## src/rtl/rc4_pkg.sv

```systemverilog
// rc4_pkg: shared definitions for the RC4 PRGA / message decryptor.
//   - rc4_state_e : FSM state encoding (one state per memory access step)
//   - CHAR_LO, CHAR_HI, CHAR_SPACE : bounds of the accepted plaintext set
//   - MSG_LEN_DEFAULT : default encrypted-message length in bytes
package rc4_pkg;

  localparam int MSG_LEN_DEFAULT = 32;

  localparam logic [7:0] CHAR_LO    = 8'h61;
  localparam logic [7:0] CHAR_HI    = 8'h7A;
  localparam logic [7:0] CHAR_SPACE = 8'h20;

  typedef enum logic [3:0] {
    ST_IDLE    = 4'd0,
    ST_READ_I  = 4'd1,
    ST_WAIT_I  = 4'd2,
    ST_LATCH_I = 4'd3,
    ST_WAIT_J  = 4'd4,
    ST_LATCH_J = 4'd5,
    ST_WRITE_J = 4'd6,
    ST_WRITE_I = 4'd7,
    ST_READ_F  = 4'd8,
    ST_WAIT_F  = 4'd9,
    ST_LATCH_F = 4'd10,
    ST_WRITE_D = 4'd11,
    ST_NEXT    = 4'd12,
    ST_DONE    = 4'd13
  } rc4_state_e;

endpackage

```

## src/rtl/rc4_decryptor_char_check.sv

```systemverilog
// rc4_char_check: combinational plaintext filter, also reused by the key
// selection logic.
//   i_char  : candidate plaintext byte
//   o_valid : 1 when i_char is a lowercase letter (a..z) or a space
module rc4_char_check
  import rc4_pkg::*;
(
  input  logic [7:0] i_char,
  output logic       o_valid
);

  assign o_valid = ((i_char >= CHAR_LO) && (i_char <= CHAR_HI)) ||
                   (i_char == CHAR_SPACE);

endmodule

```

## src/rtl/rc4_decryptor.sv

```systemverilog
// rc4_decryptor: RC4 keystream generator (PRGA) and message decryptor.
// Walks the already-shuffled S array in the shared S RAM, XORs each keystream
// byte with the encrypted ROM and writes the plaintext to the decrypted RAM.
// A plaintext byte outside {a..z, space} raises o_fail and ends the run early.
//   clk, reset_n                : clock, asynchronous active-low reset
//   i_start                     : level request, only looked at in IDLE
//   i_s_q / o_s_address / o_s_data / o_s_wren : S RAM port
//   i_enc_q / o_enc_address     : encrypted message ROM port
//   o_dec_address / o_dec_data / o_dec_wren   : decrypted message RAM port
//   o_finish                    : one-cycle pulse at the end of a run
//   o_fail                      : invalid plaintext seen, held until next start
// All memories have a registered address: data for an address presented in
// cycle n is usable in cycle n+1. Every output is a register, so the comb
// block computes the values the outputs must show in the *next* state.
module rc4_decryptor
  import rc4_pkg::*;
#(
  parameter int MSG_LEN = MSG_LEN_DEFAULT,
  // a one-byte message still needs a one-bit address port
  localparam int AW = (MSG_LEN > 1) ? $clog2(MSG_LEN) : 1
) (
  input  logic          clk,
  input  logic          reset_n,
  input  logic          i_start,
  input  logic [7:0]    i_s_q,
  output logic [7:0]    o_s_address,
  output logic [7:0]    o_s_data,
  output logic          o_s_wren,
  input  logic [7:0]    i_enc_q,
  output logic [AW-1:0] o_enc_address,
  output logic [AW-1:0] o_dec_address,
  output logic [7:0]    o_dec_data,
  output logic          o_dec_wren,
  output logic          o_finish,
  output logic          o_fail
);

  localparam logic [AW-1:0] K_LAST = AW'(MSG_LEN - 1);
  localparam logic [AW-1:0] K_ZERO = AW'(0);
  localparam logic [AW-1:0] K_ONE  = AW'(1);

  rc4_state_e    r_state, w_state;
  logic [7:0]    r_i, w_i;
  logic [7:0]    r_j, w_j;
  logic [AW-1:0] r_k, w_k;
  logic [7:0]    r_si, w_si;
  logic [7:0]    r_sj, w_sj;
  logic [7:0]    r_f, w_f;

  logic [7:0]    r_s_address, w_s_address;
  logic [7:0]    r_s_data, w_s_data;
  logic          r_s_wren, w_s_wren;
  logic [AW-1:0] r_enc_address, w_enc_address;
  logic [AW-1:0] r_dec_address, w_dec_address;
  logic [7:0]    r_dec_data, w_dec_data;
  logic          r_dec_wren, w_dec_wren;
  logic          r_finish, w_finish;
  logic          r_fail, w_fail;

  logic [7:0]    w_plain;
  logic          w_plain_valid;

  // enc ROM address stays at k from READ_F onwards, so enc_q is still valid
  // while f is latched and can be combined on the way into WRITE_D.
  assign w_plain = r_f ^ i_enc_q;

  rc4_char_check u_char_check (
    .i_char  (w_plain),
    .o_valid (w_plain_valid)
  );

  // Next-state and next-output logic; values are what the next state shows.
  always_comb begin
    w_state       = r_state;
    w_i           = r_i;
    w_j           = r_j;
    w_k           = r_k;
    w_si          = r_si;
    w_sj          = r_sj;
    w_f           = r_f;
    w_s_address   = r_s_address;
    w_s_data      = r_s_data;
    w_s_wren      = 1'b0;
    w_enc_address = r_enc_address;
    w_dec_address = r_dec_address;
    w_dec_data    = r_dec_data;
    w_dec_wren    = 1'b0;
    w_finish      = 1'b0;
    w_fail        = r_fail;

    case (r_state)
      ST_IDLE: begin
        if (i_start) begin
          w_state     = ST_READ_I;
          w_i         = 8'd1;
          w_j         = 8'd0;
          w_k         = K_ZERO;
          w_fail      = 1'b0;
          w_s_address = 8'd1;
        end else begin
          w_state = ST_IDLE;
        end
      end
      ST_READ_I: w_state = ST_WAIT_I;
      ST_WAIT_I: begin
        // s[i] is on i_s_q now; LATCH_I already presents the new j
        w_state     = ST_LATCH_I;
        w_si        = i_s_q;
        w_j         = r_j + i_s_q;
        w_s_address = r_j + i_s_q;
      end
      ST_LATCH_I: w_state = ST_WAIT_J;
      ST_WAIT_J: begin
        w_state = ST_LATCH_J;
        w_sj    = i_s_q;
      end
      ST_LATCH_J: begin
        w_state     = ST_WRITE_J;
        w_s_address = r_j;
        w_s_data    = r_si;
        w_s_wren    = 1'b1;
      end
      ST_WRITE_J: begin
        w_state     = ST_WRITE_I;
        w_s_address = r_i;
        w_s_data    = r_sj;
        w_s_wren    = 1'b1;
      end
      ST_WRITE_I: begin
        w_state       = ST_READ_F;
        w_s_address   = r_si + r_sj;
        w_enc_address = r_k;
      end
      ST_READ_F: w_state = ST_WAIT_F;
      ST_WAIT_F: begin
        w_state = ST_LATCH_F;
        w_f     = i_s_q;
      end
      ST_LATCH_F: begin
        // the byte is written even when it fails the character check
        w_state       = ST_WRITE_D;
        w_dec_address = r_k;
        w_dec_data    = w_plain;
        w_dec_wren    = 1'b1;
        if (!w_plain_valid) begin
          w_fail = 1'b1;
        end else begin
          w_fail = r_fail;
        end
      end
      ST_WRITE_D: w_state = ST_NEXT;
      ST_NEXT: begin
        if (r_fail || (r_k == K_LAST)) begin
          w_state  = ST_DONE;
          w_finish = 1'b1;
        end else begin
          w_state     = ST_READ_I;
          w_k         = r_k + K_ONE;
          w_i         = r_i + 8'd1;
          w_s_address = r_i + 8'd1;
        end
      end
      ST_DONE: w_state = ST_IDLE;
      default: w_state = ST_IDLE;
    endcase
  end

  // State, datapath and output registers.
  always_ff @(posedge clk or negedge reset_n) begin
    if (!reset_n) begin
      r_state       <= ST_IDLE;
      r_i           <= 8'd0;
      r_j           <= 8'd0;
      r_k           <= K_ZERO;
      r_si          <= 8'd0;
      r_sj          <= 8'd0;
      r_f           <= 8'd0;
      r_s_address   <= 8'd0;
      r_s_data      <= 8'd0;
      r_s_wren      <= 1'b0;
      r_enc_address <= K_ZERO;
      r_dec_address <= K_ZERO;
      r_dec_data    <= 8'd0;
      r_dec_wren    <= 1'b0;
      r_finish      <= 1'b0;
      r_fail        <= 1'b0;
    end else begin
      r_state       <= w_state;
      r_i           <= w_i;
      r_j           <= w_j;
      r_k           <= w_k;
      r_si          <= w_si;
      r_sj          <= w_sj;
      r_f           <= w_f;
      r_s_address   <= w_s_address;
      r_s_data      <= w_s_data;
      r_s_wren      <= w_s_wren;
      r_enc_address <= w_enc_address;
      r_dec_address <= w_dec_address;
      r_dec_data    <= w_dec_data;
      r_dec_wren    <= w_dec_wren;
      r_finish      <= w_finish;
      r_fail        <= w_fail;
    end
  end

  assign o_s_address   = r_s_address;
  assign o_s_data      = r_s_data;
  assign o_s_wren      = r_s_wren;
  assign o_enc_address = r_enc_address;
  assign o_dec_address = r_dec_address;
  assign o_dec_data    = r_dec_data;
  assign o_dec_wren    = r_dec_wren;
  assign o_finish      = r_finish;
  assign o_fail        = r_fail;

endmodule

```

## config.mk

```make
export PLATFORM = ihp-sg13g2
export DESIGN_NAME = rc4_decryptor
export DESIGN_NICKNAME = d
export VERILOG_FILES = /design/src/rtl/rc4_pkg.sv /design/src/rtl/rc4_decryptor_char_check.sv /design/src/rtl/rc4_decryptor.sv
export SDC_FILE = /design/constraint.sdc
export NUM_CORES = 1
export LEC_CHECK = 0
export BUFFER_PORTS_ARGS = -buffer_cell sg13g2_buf_4
export CAP_MARGIN = 20
export CORE_MARGIN = 22
export CORE_UTILIZATION = 53
export DETAILED_ROUTE_END_ITERATION = 12
export PLACE_DENSITY = 0.78
export SETUP_SLACK_MARGIN = 0.02
export SYNTH_ARGS = -nofsm -noshare
export SYNTH_HDL_FRONTEND = slang
export SYNTH_SLANG_ARGS = --single-unit
export TNS_END_PERCENT = 1
```

## constraint.sdc

```tcl
create_clock -name clk -period 1.2 [get_ports clk]
set_input_delay 0.18 -clock clk [delete_from_list [all_inputs] [get_ports clk]]
set_output_delay 0.18 -clock clk [all_outputs]
set_load 0.02 [all_outputs]
```

==> results of run 1 <==
## layer usage
metal   vias to the layer above  track usage [%]
Metal1                     2176                -
Metal2                     1946             20.0
Metal3                      153             12.4
Metal4                        2            0.388
Metal5                        -                0
## cell usage after synthesis
library cell,instances
sg13g2_buf_2,10
sg13g2_nor2b_1,6
sg13g2_and2_1,16
sg13g2_a21oi_1,38
sg13g2_or2_1,4
sg13g2_nor4_1,6
sg13g2_nand2b_1,10
sg13g2_nor2_1,40
sg13g2_mux2_2,3
sg13g2_nand4_1,5
sg13g2_and4_1,2
sg13g2_buf_8,1
sg13g2_or4_1,2
sg13g2_mux2_1,50
sg13g2_xor2_1,17
sg13g2_and3_1,6
sg13g2_inv_1,15
sg13g2_a221oi_1,6
sg13g2_xnor2_1,16
sg13g2_or3_1,1
sg13g2_nor4_2,1
sg13g2_or2_2,1
sg13g2_dfrbpq_1,87
sg13g2_inv_2,1
sg13g2_nand3b_1,5
sg13g2_nand3_1,12
sg13g2_a21o_1,8
sg13g2_buf_4,10
sg13g2_nor3_1,10
sg13g2_o21ai_1,50
sg13g2_a22oi_1,17
sg13g2_buf_1,21
sg13g2_nand2_1,41
sg13g2_buf_16,3
## report_power, final
part	internal, mW	switching [mW]
clock network	1.03	0.765
registers	5.70	0.642
logic	2.64	2.67
total	9.36	4.07
## path summary, 6_finish.rpt
check / end / start / slack [ps]
max: o_s_address[7]$_DFFE_PN0P_ / r_sj[1]$_DFFE_PN0P_ / -50
min: r_si[6]$_DFFE_PN0P_ / i_s_q[6] / 50
max reg2reg: o_s_address[7]$_DFFE_PN0P_ / r_sj[1]$_DFFE_PN0P_ / -50
min reg2reg: r_f[2]$_DFFE_PN0P_ / r_f[2]$_DFFE_PN0P_ / 290
max in group asynchronous: r_k[4]$_DFFE_PN0P_ / reset_n / 730
min in group asynchronous: o_s_address[1]$_DFFE_PN0P_ / reset_n / 70
## area by class of cell
class	count	area (um2)	area share, %
Clock buffer	17	392	3.64
Clock inverter	9	49.0	0.454
Inverter	16	88.9	0.825
Multi-Input combinational cell	373	4190	38.8
Sequential cell	87	4270	39.6
Timing Repair Buffer	173	1790	16.6
## sequential cells by signal, summed over array words and instances (netlist names)
signal and flops:
o_dec_data 8, o_s_address 8, o_s_data 8, r_f 8, r_i 8, r_j 8, r_si 8, r_sj 8
o_dec_address 5, o_enc_address 5, r_k 5, r_state 4, o_dec_wren 1, o_fail 1, o_finish 1, o_s_wren 1
## placed cells by master (no fill, tap or decap), types with 19 or more instances in the layout
cell             netlist  layout
sg13g2_buf_8           1      19
sg13g2_o21ai_1        50      50
sg13g2_buf_4          10      63
sg13g2_nand2_1        41      39
sg13g2_mux2_1         50      50
sg13g2_buf_1          21      87
sg13g2_dfrbpq_1       87      81
sg13g2_inv_1          15      24
sg13g2_buf_2          10      21
sg13g2_a21oi_1        38      36
sg13g2_nor2_1         40      36
## cell families (layout without fill, tap and decap cells)
kind of cell	count (synthesis)	in the layout	synth area share [%]
AOI/OAI and AO/OA	119	119	13.0
xor gates and xnor gates	33	33	5.33
muxes	53	53	10.8
and+or+nand+nor	168	168	16.4
DFF	87	87	47.4
buffers and inverters	61	215	7.08
## repair_timing
| action | 4_1_cts | 5_1_grt |
|---|---|---|
| setup endpoints to repair | 23 | 37 |
| pin swaps | 9 | 5 |
| gates resized for setup | 19 | 14 |
| setup buffers | 2 | 0 |
## stage by stage
step | instances | util, %
6_report | 675 | 64.5
5_1_grt | 675 | 64.5
4_1_cts | 675 | 64.1
3_5_place_dp | 647 | 61.0
3_3_place_gp | 647 | 61.0
2_1_floorplan | 521 | -
## worst max-delay path, cell delays in order (launching register included)
cell             delay [ps]
sg13g2_dfrbpq_1         190
sg13g2_a22oi_1          150
sg13g2_nor4_2            60
sg13g2_buf_2             90
sg13g2_nor4_1           180
sg13g2_nor4_2           100
sg13g2_or4_1            190
sg13g2_and2_1            80
sg13g2_a22oi_1           60
==> impl_metrics.tcl, run 1 <==
set metrics [dict create \
    power.density_cell_area_nw_per_um2 1250 \
    die_x_um 174 \
    detail_route.first_pass.iterations 5 \
    initial_core_util_pct 53.8 \
    clock_skew_ps 5.94 \
    maxSlewViolCount 0 \
    power.total_mw 13.4 \
    first_global_vias 4250 \
    run_status "finished with violations" \
    end_kind "flip-flop" \
    final_wtd_congestion 0.536 \
    finalSetupViolCount 7 \
    timing.final.ws_setup_ps -50.7 \
    path_clk_slew_ps 40 \
    grt_use_total_pct 7.97 \
    detail-route-antenna-nets 0 \
    hold_path_class "in -> reg" \
    detailedPlacementHpwl_mm 14.1 \
    slew-limit-headroom_pct 91.7 \
    netlist_instances 521 \
    cts.hold.buffers_added 0 \
    clock_sinks 87 \
    route.detailed.drc 0 \
    critical_path.max_fanout 4 \
    worstPathRequired_ps 1410 \
    r2r_cells 8 \
    synth_top_cell_by_area "sg13g2_dfrbpq_1" \
    synthesis.nets 540 \
    dpl_cell_area_um2 10200 \
    start_kind "flip-flop" \
    metal4_length_mm 1.02 \
    timing.setup.critical_path_class "reg -> reg" \
    violated_checks "max-fanout violations, negative setup slack" \
    route.top_layer_used "Metal5" \
    grt_pass1_wl_mm 27.8 \
    layout-area-overhead-vs-synth_pct 19.9 \
    vdd_drop_max_v 0.0149 \
    fanout_violations 1 \
    io_buffer_count 56 \
    max_freq_mhz 800 \
    preCtsSetupSlack_ps -121 \
    clock_tree.root_cell "sg13g2_buf_4" \
    grt_setup_unrepaired "yes" \
    htreeDepth 4 \
    clk_latency_ps 330 \
    syn_area_per_cell_um2 17.3 \
    ys_seq_area_share_pct 47.4 \
    fin_crit_sh_pct 104 \
    numCtsBuffers 17 \
    synthesized_cell_area_um2 8990 \
    ys_top_cells_by_area "sg13g2_dfrbpq_1 47%, sg13g2_mux2_1 10%, sg13g2_o21ai_1 5.0%, sg13g2_a21oi_1 3.8%, sg13g2_nand2_1 3.3%" \
    wl_per_cell_um 26.3 \
    fp-row-count 34 \
    grt_max_degree 17 \
    global_route.overflow_total 0 \
    cts.path.max_buffers 2 \
    max-cap-violations 0 \
    die-area_um2 30400 \
    synth-seq-cells 87 \
    i_o_pin_count 57 \
    area_share_of_the_largest_cell_type_after_synthesis_pct 47.4 \
    drt_iter0_drc 255 \
    design.final.nets 687 \
    n_fill_cell 808 \
    final_layout_size_suffix_gt1_share_pct 20.0 \
    vias 4277 \
    metal2_wire_length_mm 8.96 \
    power.static_leakage_nw 450 \
    period_minus_slack_ps 1250 \
    viasPerCell 6.34 \
    metal3_length_mm 7.74 \
    post_synth_num_cell_types 34 \
    die-height_um 174 \
    antenna_cells 0 \
    cts_tree "built" \
    worst_pin_slew_ps 209 \
    postLayoutCellArea_um2 10800 \
    grt_antenna_before_repair 0 \
    setup_total_negative_slack_ps -266 \
    core_area_um2 16700 \
    yosysWarningCount 1 \
    hold_viol 0 \
    tap-cell-count 0 \
    min_path_cells 2 \
    signal_arrival_time_at_the_worst_endpoint_ps 1460 \
    detail_route.wirelength_mm 17.7 \
    hold_slack_ps 52.9 \
]
No activity file was read; power rests on OpenSTA's default activity.
==> run 2, diff against run 1 <==
--- a/config.mk
+++ b/config.mk
@@ -5,12 +5,14 @@
 export SDC_FILE = /design/constraint.sdc
 export NUM_CORES = 1
 export LEC_CHECK = 0
+export ABC_AREA = 1
 export BUFFER_PORTS_ARGS = -buffer_cell sg13g2_buf_4
 export CAP_MARGIN = 20
 export CORE_MARGIN = 22
-export CORE_UTILIZATION = 53
+export CORE_UTILIZATION = 52
 export DETAILED_ROUTE_END_ITERATION = 12
-export PLACE_DENSITY = 0.78
+export HOLD_SLACK_MARGIN = 0.05
+export PLACE_DENSITY = 0.77
 export SETUP_SLACK_MARGIN = 0.02
 export SYNTH_ARGS = -nofsm -noshare
 export SYNTH_HDL_FRONTEND = slang
==> run 2 against run 1 <==
The flow still finishes with violations (max-fanout violations, negative setup slack). Via count fell by 6.5%. First-iteration DRC count decreased by 2.4%. Area after synthesis is 11% lower. Final area shrank 6.7%. Worst hold slack better by 33 ps. Power decreased by 2.5%.
==> impl_metrics.tcl, run 2 <==
set metrics [dict create \
    run_status "finished with violations" \
    violated_checks "max-fanout violations, negative setup slack" \
    synthesized_cell_area_um2 8000 \
    layout-area-overhead-vs-synth_pct 25.7 \
    cts.path.max_buffers 2 \
    design.final.nets 692 \
    worst_pin_slew_ps 250 \
    grt_max_degree 17 \
    clk_latency_ps 340 \
    worstPathRequired_ps 1420 \
    hold_path_class "in -> reg" \
    synth_comb_area_leader "simple AND/OR/NAND/NOR gates" \
    maxSlewViolCount 0 \
    vias 3998 \
    hold_slack_ps 85.6 \
    worst_r2r_endpoint "o_s_address[2]$_DFFE_PN0P_" \
    yosysWarningCount 1 \
    startpoint_of_the_most_critical_setup_path "r_sj[1]$_DFFE_PN0P_" \
    synth_simple_gate_area_share_pct 20.6 \
    reg2reg_from "r_sj[1]$_DFFE_PN0P_" \
    netlist_instances 508 \
    grt_antenna_before_repair 0 \
    n_fill_cell 717 \
    vdd_drop_max_v 0.0159 \
    critPathMostFrequentCell "sg13g2_buf_1" \
    clock_skew_ps 4.17 \
    i_o_pin_count 57 \
    area_share_of_the_largest_cell_type_after_synthesis_pct 53.3 \
    tap-cell-count 0 \
    hold_viol 0 \
    signal_arrival_time_at_the_worst_endpoint_ps 1460 \
    critical_path.slowest_cell "sg13g2_dfrbpq_2" \
    clock_sinks 87 \
    path_clk_slew_ps 40 \
    global_route.overflow_total 0 \
    max-cap-violations 0 \
    first_global_vias 4064 \
    grt_use_total_pct 7.88 \
    post_synth_most_frequent_cells "87 x sg13g2_dfrbpq_1, 77 x sg13g2_o21ai_1, 74 x sg13g2_nand2_1, 57 x sg13g2_inv_1, 46 x sg13g2_nor2_1" \
    antenna_cells 0 \
    die_x_um 168 \
    xor_xnor_share_of_the_synthesized_area_pct 3.81 \
    ys_seq_area_share_pct 53.3 \
    worst-path-buf-inv 5 \
    finalSetupViolCount 3 \
    start_kind "flip-flop" \
    final_layout_size_suffix_gt1_share_pct 22.8 \
    synth.area.mux_share_pct 2.04 \
    route.detailed.drc 0 \
    reg_to_reg_setup_timing_slack_ps -40 \
    timing.final.ws_setup_ps -43.8 \
    synth-compound-area-share_pct 14.4 \
    fanout_violations 1 \
    ys_dominant_reg_cell "sg13g2_dfrbpq_1" \
    viasPerCell 5.88 \
    io_buffer_count 56 \
    power.density_cell_area_nw_per_um2 1300 \
    end_kind "flip-flop" \
    initial_core_util_pct 53.4 \
    htreeDepth 4 \
    timing.hold.worst_endpoint "o_dec_data[7]$_DFFE_PN0P_" \
    power.static_leakage_nw 382 \
    numCtsBuffers 17 \
    syn_area_per_cell_um2 15.7 \
    multi_input_area_um2 3330 \
    slew-limit-headroom_pct 90.0 \
    cts_tree "built" \
    synthesis.nets 527 \
    grt_pass1_wl_mm 25.7 \
    final_wtd_congestion 0.528 \
    detail_route.wirelength_mm 16.0 \
    critical_path.max_fanout 3 \
    critical_path_cell_count 11 \
    max_freq_mhz 804 \
    timing.setup.critical_path_class "reg -> reg" \
    die-area_um2 28200 \
    synth-seq-cells 87 \
    sequential_area_um2 4280 \
    power.total_mw 13.1 \
    grt_setup_unrepaired "yes" \
    core_area_um2 15000 \
    yosysMostFrequentCell "sg13g2_dfrbpq_1" \
    max_stage_delay_ps 200 \
    drt_iter0_drc 249 \
    layout_common_cells "86 x sg13g2_buf_1, 79 x sg13g2_dfrbpq_1, 77 x sg13g2_o21ai_1" \
    min_path_cells 3 \
    crit_path_leading_delay_family "buffers and inverters" \
    crit_path_cell_trace "nor2_2 > o21ai_1 > buf_1 > buf_1 > buf_1 > buf_1 > buf_1 > a21oi_1 > o21ai_1 > and3_1 > a21oi_1" \
    r2r_cells 11 \
    fp-row-count 32 \
    detailedPlacementHpwl_mm 12.7 \
    ys_top_cells_by_area "sg13g2_dfrbpq_1 53%, sg13g2_o21ai_1 8.7%, sg13g2_nand2_1 6.7%, sg13g2_nor2_1 4.2%, sg13g2_inv_1 3.9%" \
    wl_per_cell_um 23.6 \
    period_minus_slack_ps 1240 \
    clock_tree.root_cell "sg13g2_buf_4" \
    die-height_um 168 \
    detail-route-antenna-nets 0 \
    fin_crit_sh_pct 104 \
    synth_top_cell_by_area "sg13g2_dfrbpq_1" \
    post_synth_num_cell_types 28 \
    hold_path.startpoint "i_enc_q[7]" \
    most_common_library_cell_in_the_layout_ignoring_fill_and_taps "sg13g2_buf_1" \
    detail_route.first_pass.iterations 5 \
]
## run 2: kinds of logic after synthesis
| kind of cell | count (synthesis) |
|---|---|
| AOI/OAI and AO/OA | 122 |
| xor gates and xnor gates | 21 |
| buffers and inverters | 74 |
| DFF | 87 |
| muxes | 9 |
| and+or+nand+nor | 195 |
## run 2: report_power, final
part           internal [mW]  switching (mW)
sequential              5.77           0.568
clock                   1.03           0.749
combinational           2.21            2.78
## run 2: area by class of cell
| type | instances | area share [%] |
|---|---|---|
| multi-input cells | 347 | 33.1 |
| clock inverters | 9 | 0.487 |
| repair buffers | 160 | 16.6 |
| clock buffers | 17 | 3.90 |
| inverters | 60 | 3.43 |
| flip-flops and latches | 87 | 42.5 |
## run 2: metal layers
metal   up-vias  global-route usage (%)  wire length (um)  share of wire (%)
Metal1     2087                       -                 -                  -
Metal2     1794                    19.3              8170                 51
Metal3      115                    12.9              7250                 45
Metal4        2                  0.0161               620                3.9
Metal5        -                       0                 1             0.0062
## run 2: how the worst max path moves through the flow
stage	end
6_report	o_s_address[2]$_DFFE_PN0P_
5_1_grt	o_s_address[7]$_DFFE_PN0P_
4_1_cts	o_s_address[7]$_DFFE_PN0P_
3_5_place_dp	o_s_address[7]$_DFFE_PN0P_
3_3_place_gp	o_s_address[7]$_DFFE_PN0P_
2_1_floorplan	o_s_address[7]$_DFFE_PN0P_
## run 2: stage by stage
step	std cells	setup slack [ps]	cell area (um2)	util (%)	setup TNS, ps
floorplan	508	20.5	8000	-	0
global placement	646	-32.6	9450	63.1	-42.3
detailed placement	646	-113	9450	63.1	-332
global route	680	-158	10100	67.1	-919
finish	680	-43.8	10100	67.1	-82.3
CTS	679	-34.8	9970	66.6	-56.9
## run 2: what timing repair did
action | 4_1_cts | 5_1_grt
hold buffers | 0 | 1
endpoints found under the setup margin | 26 | 37
endpoints found under the hold margin | 0 | 2
resized for setup | 10 | 23
pin swaps | 3 | 8
setup buffers | 7 | 0
gates cloned | 0 | 0
## run 2: worst register-to-register path, stage by stage, from the launching register on
cell and delay [ps]:
sg13g2_dfrbpq_2 200, sg13g2_nor2_2 40, sg13g2_o21ai_1 140, sg13g2_buf_1 110, sg13g2_buf_1 70, sg13g2_buf_1 60, sg13g2_buf_1 60, sg13g2_buf_1 90
sg13g2_a21oi_1 80, sg13g2_o21ai_1 60, sg13g2_and3_1 150, sg13g2_a21oi_1 60
